**src/rtl/multdiv_pkg.sv**
```systemverilog
// multdiv_pkg: shared state/op encodings and sizing constants for the multiply/divide unit.
package multdiv_pkg;

    localparam int MD_WIDTH = 32;
    localparam int MD_CNT_W = 5;

    typedef enum logic [1:0] {
        IDLE,
        BUSY,
        DONE
    } state_t;

    typedef enum logic {
        OP_MUL,
        OP_DIV
    } op_t;

endpackage

```
**src/rtl/multdiv_ctrl.sv**
```systemverilog
// multdiv_ctrl: IDLE/BUSY/DONE sequencer with the per-iteration counter.
module multdiv_ctrl
    import multdiv_pkg::*;
#(
    parameter int WIDTH = MD_WIDTH,
    parameter int CNT_W = MD_CNT_W
) (
    input  logic clock,
    input  logic reset,
    input  logic start,
    output logic busy,
    output logic load,
    output logic last_iter,
    output logic done
);

    state_t state, state_nx;
    logic [CNT_W-1:0] cnt, cnt_nx;

    always_ff @(posedge clock or negedge reset) begin
        if (!reset) begin
            state <= IDLE;
            cnt   <= '0;
        end else begin
            state <= state_nx;
            cnt   <= cnt_nx;
        end
    end

    // Strobes are only honoured outside BUSY, so DONE can start the next op.
    always_comb begin
        state_nx  = state;
        cnt_nx    = cnt;
        busy      = state == BUSY;
        done      = state == DONE;
        last_iter = busy && cnt == CNT_W'(WIDTH - 1);
        load      = start && !busy;
        if (load) begin
            state_nx = BUSY;
            cnt_nx   = '0;
        end else if (busy) begin
            cnt_nx   = cnt + CNT_W'(1);
            state_nx = last_iter ? DONE : BUSY;
        end else if (done) begin
            state_nx = IDLE;
        end
    end

endmodule

```
**src/rtl/multdiv.sv**
```systemverilog
// multdiv: iterative signed multiply (radix-2 Booth) / divide (non-restoring),
// one iteration per clock, fixed WIDTH-cycle latency for both operations.
module multdiv
    import multdiv_pkg::*;
#(
    parameter int WIDTH = MD_WIDTH
) (
    input  logic             clock,
    input  logic             reset,
    input  logic [WIDTH-1:0] data_operandA,
    input  logic [WIDTH-1:0] data_operandB,
    input  logic             ctrl_MULT,
    input  logic             ctrl_DIV,
    output logic [WIDTH-1:0] data_result,
    output logic             data_exception,
    output logic             data_resultRDY
);

    logic busy, load, last_iter, done;

    op_t op;
    logic [WIDTH-1:0] mcand, dvs, quo;
    logic [2*WIDTH:0] prod;
    logic [WIDTH+1:0] rem;
    logic neg, div_zero, div_ovf;

    logic [WIDTH:0]   booth_hi, booth_m, booth_sum;
    logic [2*WIDTH:0] prod_nx;
    logic [WIDTH+1:0] rem_sh, rem_nx;
    logic [WIDTH-1:0] quo_nx, quo_fix, a_mag, b_mag, res_nx;
    logic             mul_exc, exc_nx;

    multdiv_ctrl #(
        .WIDTH(WIDTH),
        .CNT_W($clog2(WIDTH))
    ) u_ctrl (
        .clock    (clock),
        .reset    (reset),
        .start    (ctrl_MULT | ctrl_DIV),
        .busy     (busy),
        .load     (load),
        .last_iter(last_iter),
        .done     (done)
    );

    // Booth step: the add is done one bit wider so a most-negative multiplicand
    // cannot overflow the accumulator before the arithmetic shift.
    // Divide step: remainder is kept two bits wider than the magnitudes so the
    // shifted partial remainder never wraps, even for a 2^(WIDTH-1) divisor.
    always_comb begin
        booth_hi  = {prod[2*WIDTH], prod[2*WIDTH:WIDTH+1]};
        booth_m   = {mcand[WIDTH-1], mcand};
        booth_sum = (prod[1:0] == 2'b01) ? booth_hi + booth_m :
                    (prod[1:0] == 2'b10) ? booth_hi - booth_m : booth_hi;
        prod_nx   = {booth_sum, prod[WIDTH:1]};
        mul_exc   = !((&prod_nx[2*WIDTH:WIDTH]) || !(|prod_nx[2*WIDTH:WIDTH]));
        rem_sh    = {rem[WIDTH:0], quo[WIDTH-1]};
        rem_nx    = rem[WIDTH+1] ? rem_sh + {2'b00, dvs} : rem_sh - {2'b00, dvs};
        quo_nx    = {quo[WIDTH-2:0], ~rem_nx[WIDTH+1]};
        quo_fix   = div_zero ? '0 : neg ? -quo_nx : quo_nx;
        res_nx    = (op == OP_MUL) ? prod_nx[WIDTH:1] : quo_fix;
        exc_nx    = (op == OP_MUL) ? mul_exc : (div_zero | div_ovf);
        a_mag     = data_operandA[WIDTH-1] ? -data_operandA : data_operandA;
        b_mag     = data_operandB[WIDTH-1] ? -data_operandB : data_operandB;
    end

    always_ff @(posedge clock or negedge reset) begin
        if (!reset) begin
            op             <= OP_MUL;
            mcand          <= '0;
            prod           <= '0;
            rem            <= '0;
            quo            <= '0;
            dvs            <= '0;
            neg            <= 1'b0;
            div_zero       <= 1'b0;
            div_ovf        <= 1'b0;
            data_result    <= '0;
            data_exception <= 1'b0;
        end else begin
            if (load) begin
                op       <= ctrl_MULT ? OP_MUL : OP_DIV;
                mcand    <= data_operandA;
                prod     <= {{(WIDTH+1){1'b0}}, data_operandB, 1'b0};
                rem      <= '0;
                quo      <= a_mag;
                dvs      <= b_mag;
                neg      <= data_operandA[WIDTH-1] ^ data_operandB[WIDTH-1];
                div_zero <= data_operandB == '0;
                div_ovf  <= data_operandA == {1'b1, {(WIDTH-1){1'b0}}} && &data_operandB;
            end else if (busy) begin
                if (op == OP_MUL) begin
                    prod <= prod_nx;
                end else begin
                    rem <= rem_nx;
                    quo <= quo_nx;
                end
            end
            if (last_iter) begin
                data_result    <= res_nx;
                data_exception <= exc_nx;
            end
        end
    end

    assign data_resultRDY = done;

endmodule
```
**config.mk**
```make
export PLATFORM = ihp-sg13g2
export DESIGN_NAME = multdiv
export DESIGN_NICKNAME = d
export VERILOG_FILES = /design/src/rtl/multdiv_pkg.sv /design/src/rtl/multdiv_ctrl.sv /design/src/rtl/multdiv.sv
export SDC_FILE = /design/constraint.sdc
export NUM_CORES = 1
export LEC_CHECK = 0
export ABC_AREA = 1
export CORE_MARGIN = 20
export CORE_UTILIZATION = 40
export CTS_BUF_LIST = sg13g2_buf_4
export DETAILED_ROUTE_END_ITERATION = 8
export DONT_BUFFER_PORTS = 1
export GPL_ROUTABILITY_DRIVEN = 0
export GPL_TIMING_DRIVEN = 0
export PLACE_DENSITY_LB_ADDON = 0.15
export SLEW_MARGIN = 0
export SYNTH_ARGS = -nofsm -noshare
export SYNTH_HDL_FRONTEND = slang
export SYNTH_SLANG_ARGS = --single-unit
```
**constraint.sdc**
```tcl
create_clock -name clock -period 5.4 [get_ports clock]
set_clock_uncertainty 0.2 [all_clocks]
set_input_delay 0 -clock clock [delete_from_list [all_inputs] [get_ports clock]]
set_output_delay 0 -clock clock [all_outputs]
set_load 0.03 [all_outputs]
```
==> results.ini, run 1 <==
[critical_path]
cp.arrival_ns = 5.11
slowest_delay_ns = 0.44
path_common_cell = nor2_1
criticalPathCategory = input port to register
required_ns = 5.51
cp_max_fo = 4
start_kind = input port
crit_path_end_kind = register
crit_slowest_cell = dlygate4sd3_1

[clocking]
clkTransAtPathRegs_ns = 0.05
insertion_delay_ns = 0.44
cts_max_level = 3
cts.sinks = 239
cts_buffer_depth = 3
cts_buffers = 56
cts_tree = built
root_buffer = buf_4

[logic_synthesis]
synth_comb_area_leader = simple AND/OR/NAND/NOR gates
synthTopCellsByCount = nand2_1 (420), nor2_1 (312), inv_1 (309), dfrbpq_1 (239), o21ai_1 (214)
synth_top_area_share_pct = 38.4
synth_compound_area_share_pct = 16.8
ys_warn_count = 1
yosysTopAreaCell = dfrbpq_1
ys_seq_elements = 239
synth-main-ff-cell = dfrbpq_1
syn_nets = 2508
synth_cells = 2440
yosysMostFrequentCell = nand2_1
synth_xor_area_share_pct = 3.96
synth.area.mux_share_pct = 0.179
synth-seq-area-share_pct = 38.4
syn_avg_cell_area_sq_um = 12.5
synth_cell_types = 35
synthTopCellsByArea = dfrbpq_1 (38%), nand2_1 (10%), nor2_1 (7.4%), o21ai_1 (6.4%), inv_1 (5.5%)
yosys.area_share.simple_pct = 30.3
syn-cell-area_sq_um = 30500

[status]
violations = fanout limit
outcome = finished with violations

[grt]
grt_pass1_wl_um = 125000
grt_pass1_vias = 17100
grt_max_degree = 240
gr-total-overflow = 0
track_usage_pct = 11.0
grt_antenna_before_repair = 0

[sta]
tns_ns = 0
min_period_ns = 5.01
finalSetupViolCount = 0
slew_headroom_pct = 68.0
fmax_ghz = 0.200
worstMarginPinSlew_ns = 0.802
fin_crit_sh_pct = 92.7
hold_viol = 0
slew_violations = 0
rsz0062_at_grt = yes
drv_fanout = 6

[drt]
viasPerCell = 6.29
ant_nets = 0
vias = 17500
dr_wl_metal4_um = 3420
drc_errors = 0
wl_metal3_um = 42600
routedWlPerCell_um = 31.0
metal2Wirelength_um = 40200
wl_um = 86300
drt-initial-drc-count = 1030
dr.pass1.iters = 5
top_layer_used = Metal5

[floorplan]
rows = 72
dieArea_sq_um = 99800
design.core.area_sq_um = 75000
die-height_um = 316
die_w_um = 316
nWellTaps = 0
io_pins = 102
start_util_pct = 40.6

[cells_and_area]
fin_nets = 2824
fillCellCount = 4724
area_growth_pct = 14.7
antennaDiodeCount = 0
register_area_sq_um = 11700
drive_gt1_share_pct = 5.92
multiInputGateArea_sq_um = 15600

[pwr]
p_per_area_nw_per_um2 = 306
p_leak_nw = 2650
peakVddDrop_mv = 4.42
total_power_mw = 10.7

[place]
dp_hpwl_um = 66600
port_buffers = 0

[flow_run]
drv_cap = 0

[min_path]
min_path_type = input port to register

## worst paths after layout
kind                                startpoint                           to  slack, ns  cells after the start
setup / recovery              data_operandA[0]          quo[29]$_DFFE_PN0P_       0.39                     59
hold / removal               data_operandB[24]          dvs[24]$_DFFE_PN0P_       0.02                      4
setup reg to reg            dvs[0]$_DFFE_PN0P_  data_result[31]$_DFFE_PN0P_       0.39                     50
hold reg to reg            rem[27]$_DFFE_PN0P_          rem[27]$_DFFE_PN0P_       0.10                      2
max in group asynchronous                reset         prod[42]$_DFFE_PN0P_       4.30                      2
min in group asynchronous                reset              neg$_DFFE_PN0P_       0.12                      1
## worst max-delay path, delay by kind of cell
kind                   cells  cell delay, ns
buffers and inverters     29            2.67
AOI/OAI and AO/OA          2            0.14
and+or+nand+nor           28            2.28
## logic make-up (layout without fill, tap and decap cells)
logic type / Yosys count / after routing
and+or+nand+nor: 1130 / 1130
AOI/OAI and AO/OA: 512 / 512
buffers and inverters: 473 / 819
DFF: 239 / 239
xor gates and xnor gates: 83 / 83
muxes: 3 / 3
## registers in the layout (all words and copies together) (netlist names)
register,flops
prod,65
rem,34
data_result,32
dvs,32
mcand,32
quo,32
u_ctrl.cnt,5
u_ctrl.state,2
data_exception,1
div_ovf,1
div_zero,1
neg,1
op,1
## routing by layer
layer	up-vias	global-route usage (%)
Metal5	-	0
Metal4	2	0.184
Metal3	512	19.8
Metal2	8210	24.6
Metal1	8805	-
## area by class of cell
class	count	share of cell area, %
sequential	239	33.5
clock buffer	57	2.37
multi-input combinational	1728	44.7
buffer	151	3.92
inverter	322	5.08
timing repair buffer	258	9.85
clock inverter	31	0.556
## power by group
| part | switching (mW) | internal, mW | total (mW) |
|---|---|---|---|
| clock network | 0.512 | 0.410 | 0.925 |
| logic | 3.51 | 2.13 | 5.64 |
| registers | 0.506 | 3.62 | 4.13 |
| total | 4.53 | 6.17 | 10.7 |
## through the flow
| stage | instance area, sq um | worst slack [ns] | hold WS (ns) | util [%] | cells |
|---|---|---|---|---|---|
| floorplan | 30500 | 1.29 | -0.128 | - | 2440 |
| global placement | 30500 | 0.372 | -0.125 | 40.6 | 2440 |
| detailed placement | 31100 | 0.250 | -0.122 | 41.5 | 2528 |
| CTS | 34500 | 0.238 | -0.407 | 46.1 | 2764 |
| global route | 34900 | -0.0583 | 0.00208 | 46.6 | 2786 |
| finish | 34900 | 0.393 | 0.0158 | 46.6 | 2786 |
## cells in the final DEF, fill, tap and decap left out, types with 3 or more instances in the layout
| cell type | count |
|---|---|
| dfrbpq_1 | 239 |
| mux2_1 | 3 |
| nand2_2 | 33 |
| a22oi_1 | 74 |
| a21o_1 | 25 |
| buf_4 | 62 |
| o21ai_1 | 214 |
| dlygate4sd3_1 | 162 |
| a221oi_1 | 46 |
| nor4_1 | 4 |
| and2_1 | 18 |
| nand3b_1 | 25 |
| nor2_2 | 18 |
| inv_1 | 328 |
| nor3_2 | 4 |
| buf_16 | 6 |
| or2_1 | 4 |
| inv_2 | 24 |
| buf_8 | 6 |
| buf_1 | 224 |
| nor2_1 | 312 |
| nand4_1 | 23 |
| nand2_1 | 418 |
| xnor2_1 | 64 |
| nand2b_2 | 3 |
| nand2b_1 | 47 |
| buf_2 | 6 |
| nor2b_1 | 28 |
| nand3_1 | 147 |
| a21oi_1 | 152 |
| xor2_1 | 19 |
| nor3_1 | 42 |
## what timing repair did
action                                 CTS  global route
setup buffers                            0             6
setup endpoints to repair                0            17
endpoints found under the hold margin  375           101
gates resized for setup                  0             3
hold buffers                           148            17
No activity file was read; power rests on OpenSTA's default activity.
==> inputs of run 2 (changes only) <==
- CORE_UTILIZATION: 40 -> 30
==> run 2 against run 1 <==
The run now ends clean; fmax is 1.4% higher; worst setup slack better by 0.071 ns; total power is 0.52% higher; core utilization is 11 points lower; critical path type unchanged; critical endpoint is now div_ovf$_DFFE_PN0P_; highest routed layer unchanged.
==> results.ini, run 2 (synthesis gave the netlist of run 1 again) <==
[critical_path]
path_common_cell = nor2_1
cp.arrival_ns = 5.04
start_kind = input port
crit_path_end_kind = register
critPathBufInv = 28
worst_r2r_path_depth = 50
r2r_end = data_result[30]$_DFFE_PN0P_
worstReg2RegStart = dvs[0]$_DFFE_PN0P_
crit_slowest_cell = dlygate4sd3_1
required_ns = 5.50
slowest_delay_ns = 0.44
crit_family = buffers and inverters
cp_max_fo = 3
rrSetupSlack_ns = 0.49
criticalPathCategory = input port to register

[drt]
drt-initial-drc-count = 974
vias = 17400
routedWlPerCell_um = 33.3
ant_nets = 0
drc_errors = 0
wl_um = 94500
viasPerCell = 6.13
dr.pass1.iters = 5

[clocking]
insertion_delay_ns = 0.44
cts_max_level = 3
cts_tree = built
cts.sinks = 239
cts_buffer_depth = 3
clkTransAtPathRegs_ns = 0.05
root_buffer = buf_4
cts_buffers = 57

[sta]
slew_headroom_pct = 79.6
min_period_ns = 4.94
fin_crit_sh_pct = 91.4
rsz0062_at_grt = yes
finalSetupViolCount = 0
fmax_ghz = 0.203
hold_viol = 0
slew_violations = 0
drv_fanout = 0
tns_ns = 0
worstMarginPinSlew_ns = 0.512
whs_ns = 0.0321

[grt]
grt_antenna_before_repair = 4
gr-total-overflow = 0
grt_pass1_vias = 17300
track_usage_pct = 9.28
grt_max_degree = 70
grt_pass1_wl_um = 133000

[cells_and_area]
regMostFlops = prod
final_common_cell = nand2_1
fin_nets = 2879
top_regs = prod x65, rem x34
fillCellCount = 6760
stdcell_count = 2837
drive_gt1_share_pct = 5.57
fin_util_pct = 35.4
area_growth_pct = 16.2
final_cell_mix = nand2_1 (418), inv_1 (329), nor2_1 (312)
antennaDiodeCount = 0
largest_reg_flops = 65

[floorplan]
die_w_um = 359
io_pins = 102
design.core.area_sq_um = 99800
rows = 83
start_util_pct = 30.5
die-height_um = 359
dieArea_sq_um = 129000
nWellTaps = 0

[place]
dp_hpwl_um = 71000
place_inst = 2528
port_buffers = 0

[min_path]
min_path_type = input port to asynchronous set/reset pin

[pwr]
p_leak_nw = 4150
total_power_mw = 10.8
p_per_area_nw_per_um2 = 304
peakVddDrop_mv = 5.67

[flow_run]
drv_cap = 0

[status]
outcome = completed

[run 2: changes by cell type in the layout (fill, tap and decap cells not counted), sizes merged]
cell / delta
buf: +36
inv: -3
dlygate4sd3: +18
[run 2: power breakdown]
part | total, mW | switching, mW | internal [mW]
Clock | 0.921 | 0.511 | 0.407
Sequential | 4.13 | 0.505 | 3.62
Combinational | 5.70 | 3.56 | 2.14
[run 2: repair_timing]
action / in CTS / in global routing
setup endpoints to repair: 0 / 19
resized for setup: 0 / 2
hold buffers: 175 / 6
setup buffers: 0 / 6
hold endpoints to repair: 202 / 8
[run 2: worst reg2reg max path, delay by kind of cell (launching register included)]
family          cells  stage delay [ns]
simple gates       41             3.56
buf+inv             7             0.65
flops               1             0.20
xor+xnor            1             0.09
compound gates      1             0.09
[run 2: worst max path at each step]
stage / cells past startpoint / endpoint / slack (ns) / startpoint
2_1_floorplan: 41 / data_result[27]$_DFFE_PN0P_ / 1.29 / dvs[0]$_DFFE_PN0P_
3_3_place_gp: 42 / data_result[29]$_DFFE_PN0P_ / 0.23 / dvs[0]$_DFFE_PN0P_
3_5_place_dp: 42 / data_result[30]$_DFFE_PN0P_ / 0.18 / dvs[0]$_DFFE_PN0P_
4_1_cts: 42 / data_result[30]$_DFFE_PN0P_ / 0.14 / dvs[0]$_DFFE_PN0P_
5_1_grt: 51 / data_result[30]$_DFFE_PN0P_ / -0.06 / dvs[0]$_DFFE_PN0P_
6_report: 56 / div_ovf$_DFFE_PN0P_ / 0.46 / data_operandA[4]
[run 2: through the flow]
step | setup WS [ns] | cell area [sq um]
2_1_floorplan | 1.29 | 30500
4_1_cts | 0.144 | 35000
3_3_place_gp | 0.227 | 30500
3_5_place_dp | 0.179 | 31100
6_report | 0.464 | 35400
5_1_grt | -0.0591 | 35400
[run 2: metal layers]
metal	part of all wire, %	global-route usage (%)	wire length [um]	vias to the layer above
Metal2	42	18.5	39700	8070
Metal1	-	-	-	8899
Metal4	3.0	0.0561	2830	17
Metal5	0.28	0.0400	266	-
Metal3	55	18.4	51600	404
[run 2: cell type report]
type                       count  area, sq um  area share [%]
buffer                       151         1370            3.87
clock buffer                  57          827            2.34
clock inverter                28          171           0.482
inverter                     322         1780            5.02
multi-input combinational   1728        15600            44.1
sequential                   239        11700            33.1
timing repair buffer         312         3930            11.1
==> inputs of run 3 (changes only) <==
- clock period: 5.4 -> 4.7 ns (I/O delays scaled with it)
==> run 3 against run 2 <==
The run now ends with setup timing unresolved; register-to-register slack worse by 0.62 ns; critical path depth shrank 6; core utilization grew 1.4 points; combinational power increased by 26%; via count rose by 3.3%; wire length increased by 2.6%; clock-buffer cell count did not move; sequential share of layout area down 1.2 points; critical endpoint is now data_result[27]$_DFFE_PN0P_.
==> results.ini, run 3 (synthesis gave the netlist of run 1 again) <==
[drt]
dr.pass1.iters = 5
vias = 18000
wl_um = 97000
dr_wl_metal4_um = 3180
drc_errors = 0
viasPerCell = 6.03
metal2Wirelength_um = 41200
routedWlPerCell_um = 32.5
wl_metal3_um = 52300
drt-initial-drc-count = 1014
ant_nets = 0

[pwr]
seqPwrFrac_pct = 36.6
p_comb_share_pct = 55.3
pwr-share-clk_pct = 8.1
p_sw_mw = 5.55
p_int_mw = 7.44
total_power_mw = 13.0
p_per_area_nw_per_um2 = 353
p_sw_share_pct = 42.7
peakVddDrop_mv = 9.84
p_leak_nw = 4070

[critical_path]
start_kind = register
crit_path_end_kind = register
required_ns = 4.80
rrSetupSlack_ns = -0.13
crit_slowest_cell = dfrbpq_2
worstReg2RegStart = dvs[1]$_DFFE_PN0P_
r2r_end = data_result[27]$_DFFE_PN0P_
criticalPathCategory = register to register
cp_max_fo = 3
cp.arrival_ns = 4.93
worst_r2r_path_depth = 50
slowest_delay_ns = 0.19
path_common_cell = nand2_2

[sta]
slew_violations = 0
rsz0062_at_grt = yes
fin_crit_sh_pct = 103
drv_fanout = 0
hold_viol = 0
finalSetupViolCount = 13
tns_ns = -0.991
worstMarginPinSlew_ns = 0.495
min_period_ns = 4.83
whs_ns = 0.0323
fmax_ghz = 0.207
slew_headroom_pct = 80.3
timing.final.ws_setup_ns = -0.135

[grt]
gr-total-overflow = 0
track_usage_pct = 9.44
grt_antenna_before_repair = 4
grt_pass1_vias = 17700
grt_pass1_wl_um = 136000
grt_max_degree = 70

[place]
place_inst = 2528
dp_hpwl_um = 71000
pre_cts_slack_ns = -0.521
port_buffers = 0

[clocking]
cts_buffer_depth = 3
clkTransAtPathRegs_ns = 0.05
cts_tree = built
cts_max_level = 3
cts_buffers = 57
root_buffer = buf_4
insertion_delay_ns = 0.44
cts.sinks = 239

[floorplan]
design.core.area_sq_um = 99800
nWellTaps = 0
dieArea_sq_um = 129000
die-height_um = 359
die_w_um = 359
io_pins = 102
rows = 83
start_util_pct = 30.5

[flow_run]
drv_cap = 0

[cells_and_area]
final_cell_mix = buf_1 (390), nand2_1 (375), inv_1 (322)
final_common_cell = buf_1
largest_reg_flops = 65
area_growth_pct = 20.8
drive_gt1_share_pct = 8.72
top_regs = prod x65, rem x34
antennaDiodeCount = 0
stdcell_count = 2980
fin_nets = 3022
regMostFlops = prod

[status]
violations = setup timing
outcome = finished with violations

[min_path]
min_path_type = input port to asynchronous set/reset pin

## run 3: changes by cell type in the layout (fill, tap and decap cells not counted), sizes merged
cell,delta
dlygate4sd3,+3
buf,+138
dlygate4sd1,+1
dlygate4sd2,+1
## run 3: what timing repair did
action / in CTS / in global routing
endpoints found under the hold margin: 202 / 11
gates resized for setup: 19 / 91
hold buffers: 179 / 7
setup buffers: 87 / 66
endpoints found under the setup margin: 21 / 44
gates cloned: 0 / 0
pin swaps: 25 / 72
## run 3: power groups by stage
stage	combinational, mW	sequential [mW]	clock (mW)
2_1_floorplan	4.45	4.59	0
3_3_place_gp	5.90	4.79	0
5_1_grt	8.02	4.84	1.15
6_report	7.18	4.75	1.06
4_1_cts	6.81	4.77	1.06
3_5_place_dp	6.19	4.79	0
## run 3: how the worst max path moves through the flow
stage	from	endpoint	slack (ns)	cells past startpoint
after floorplan	dvs[0]$_DFFE_PN0P_	data_result[27]$_DFFE_PN0P_	0.59	41
after global placement	dvs[0]$_DFFE_PN0P_	data_result[29]$_DFFE_PN0P_	-0.47	42
after detailed placement	dvs[0]$_DFFE_PN0P_	data_result[30]$_DFFE_PN0P_	-0.52	42
after CTS	dvs[0]$_DFFE_PN0P_	data_result[30]$_DFFE_PN0P_	-0.06	46
after global routing	dvs[1]$_DFFE_PN0P_	data_result[30]$_DFFE_PN0P_	-0.59	50
final	dvs[1]$_DFFE_PN0P_	data_result[27]$_DFFE_PN0P_	-0.13	50
## run 3: through the flow
stage          utilization, %  instance area, sq um
2_1_floorplan               -                 30500
4_1_cts                  35.8                 35700
6_report                 36.9                 36800
3_3_place_gp             30.5                 30500
3_5_place_dp             31.1                 31100
5_1_grt                  36.9                 36800
## run 3: area by class of cell
| type | count | area (sq um) |
|---|---|---|
| fillers | 6743 | 63000 |
| inverters | 322 | 1790 |
| multi-input cells | 1728 | 15900 |
| clock buffers | 57 | 827 |
| flip-flops and latches | 239 | 11700 |
| plain buffers | 149 | 1320 |
| clock inverters | 28 | 171 |
| repair buffers | 457 | 5030 |
## run 3: per-layer routing
metal	track usage (%)	share of wire, %	vias up
Metal1	-	-	9190
Metal2	18.8	43	8347
Metal3	18.6	54	425
Metal4	0.221	3.3	10
Metal5	0.0400	0.22	-
## run 3: critical path: cells and delay by family (launching register included)
kind / cells / cell delay (ns)
and+or+nand+nor: 38 / 3.14
buffers and inverters: 8 / 0.76
xor gates and xnor gates: 2 / 0.23
DFF: 1 / 0.19
AOI/OAI and AO/OA: 2 / 0.19
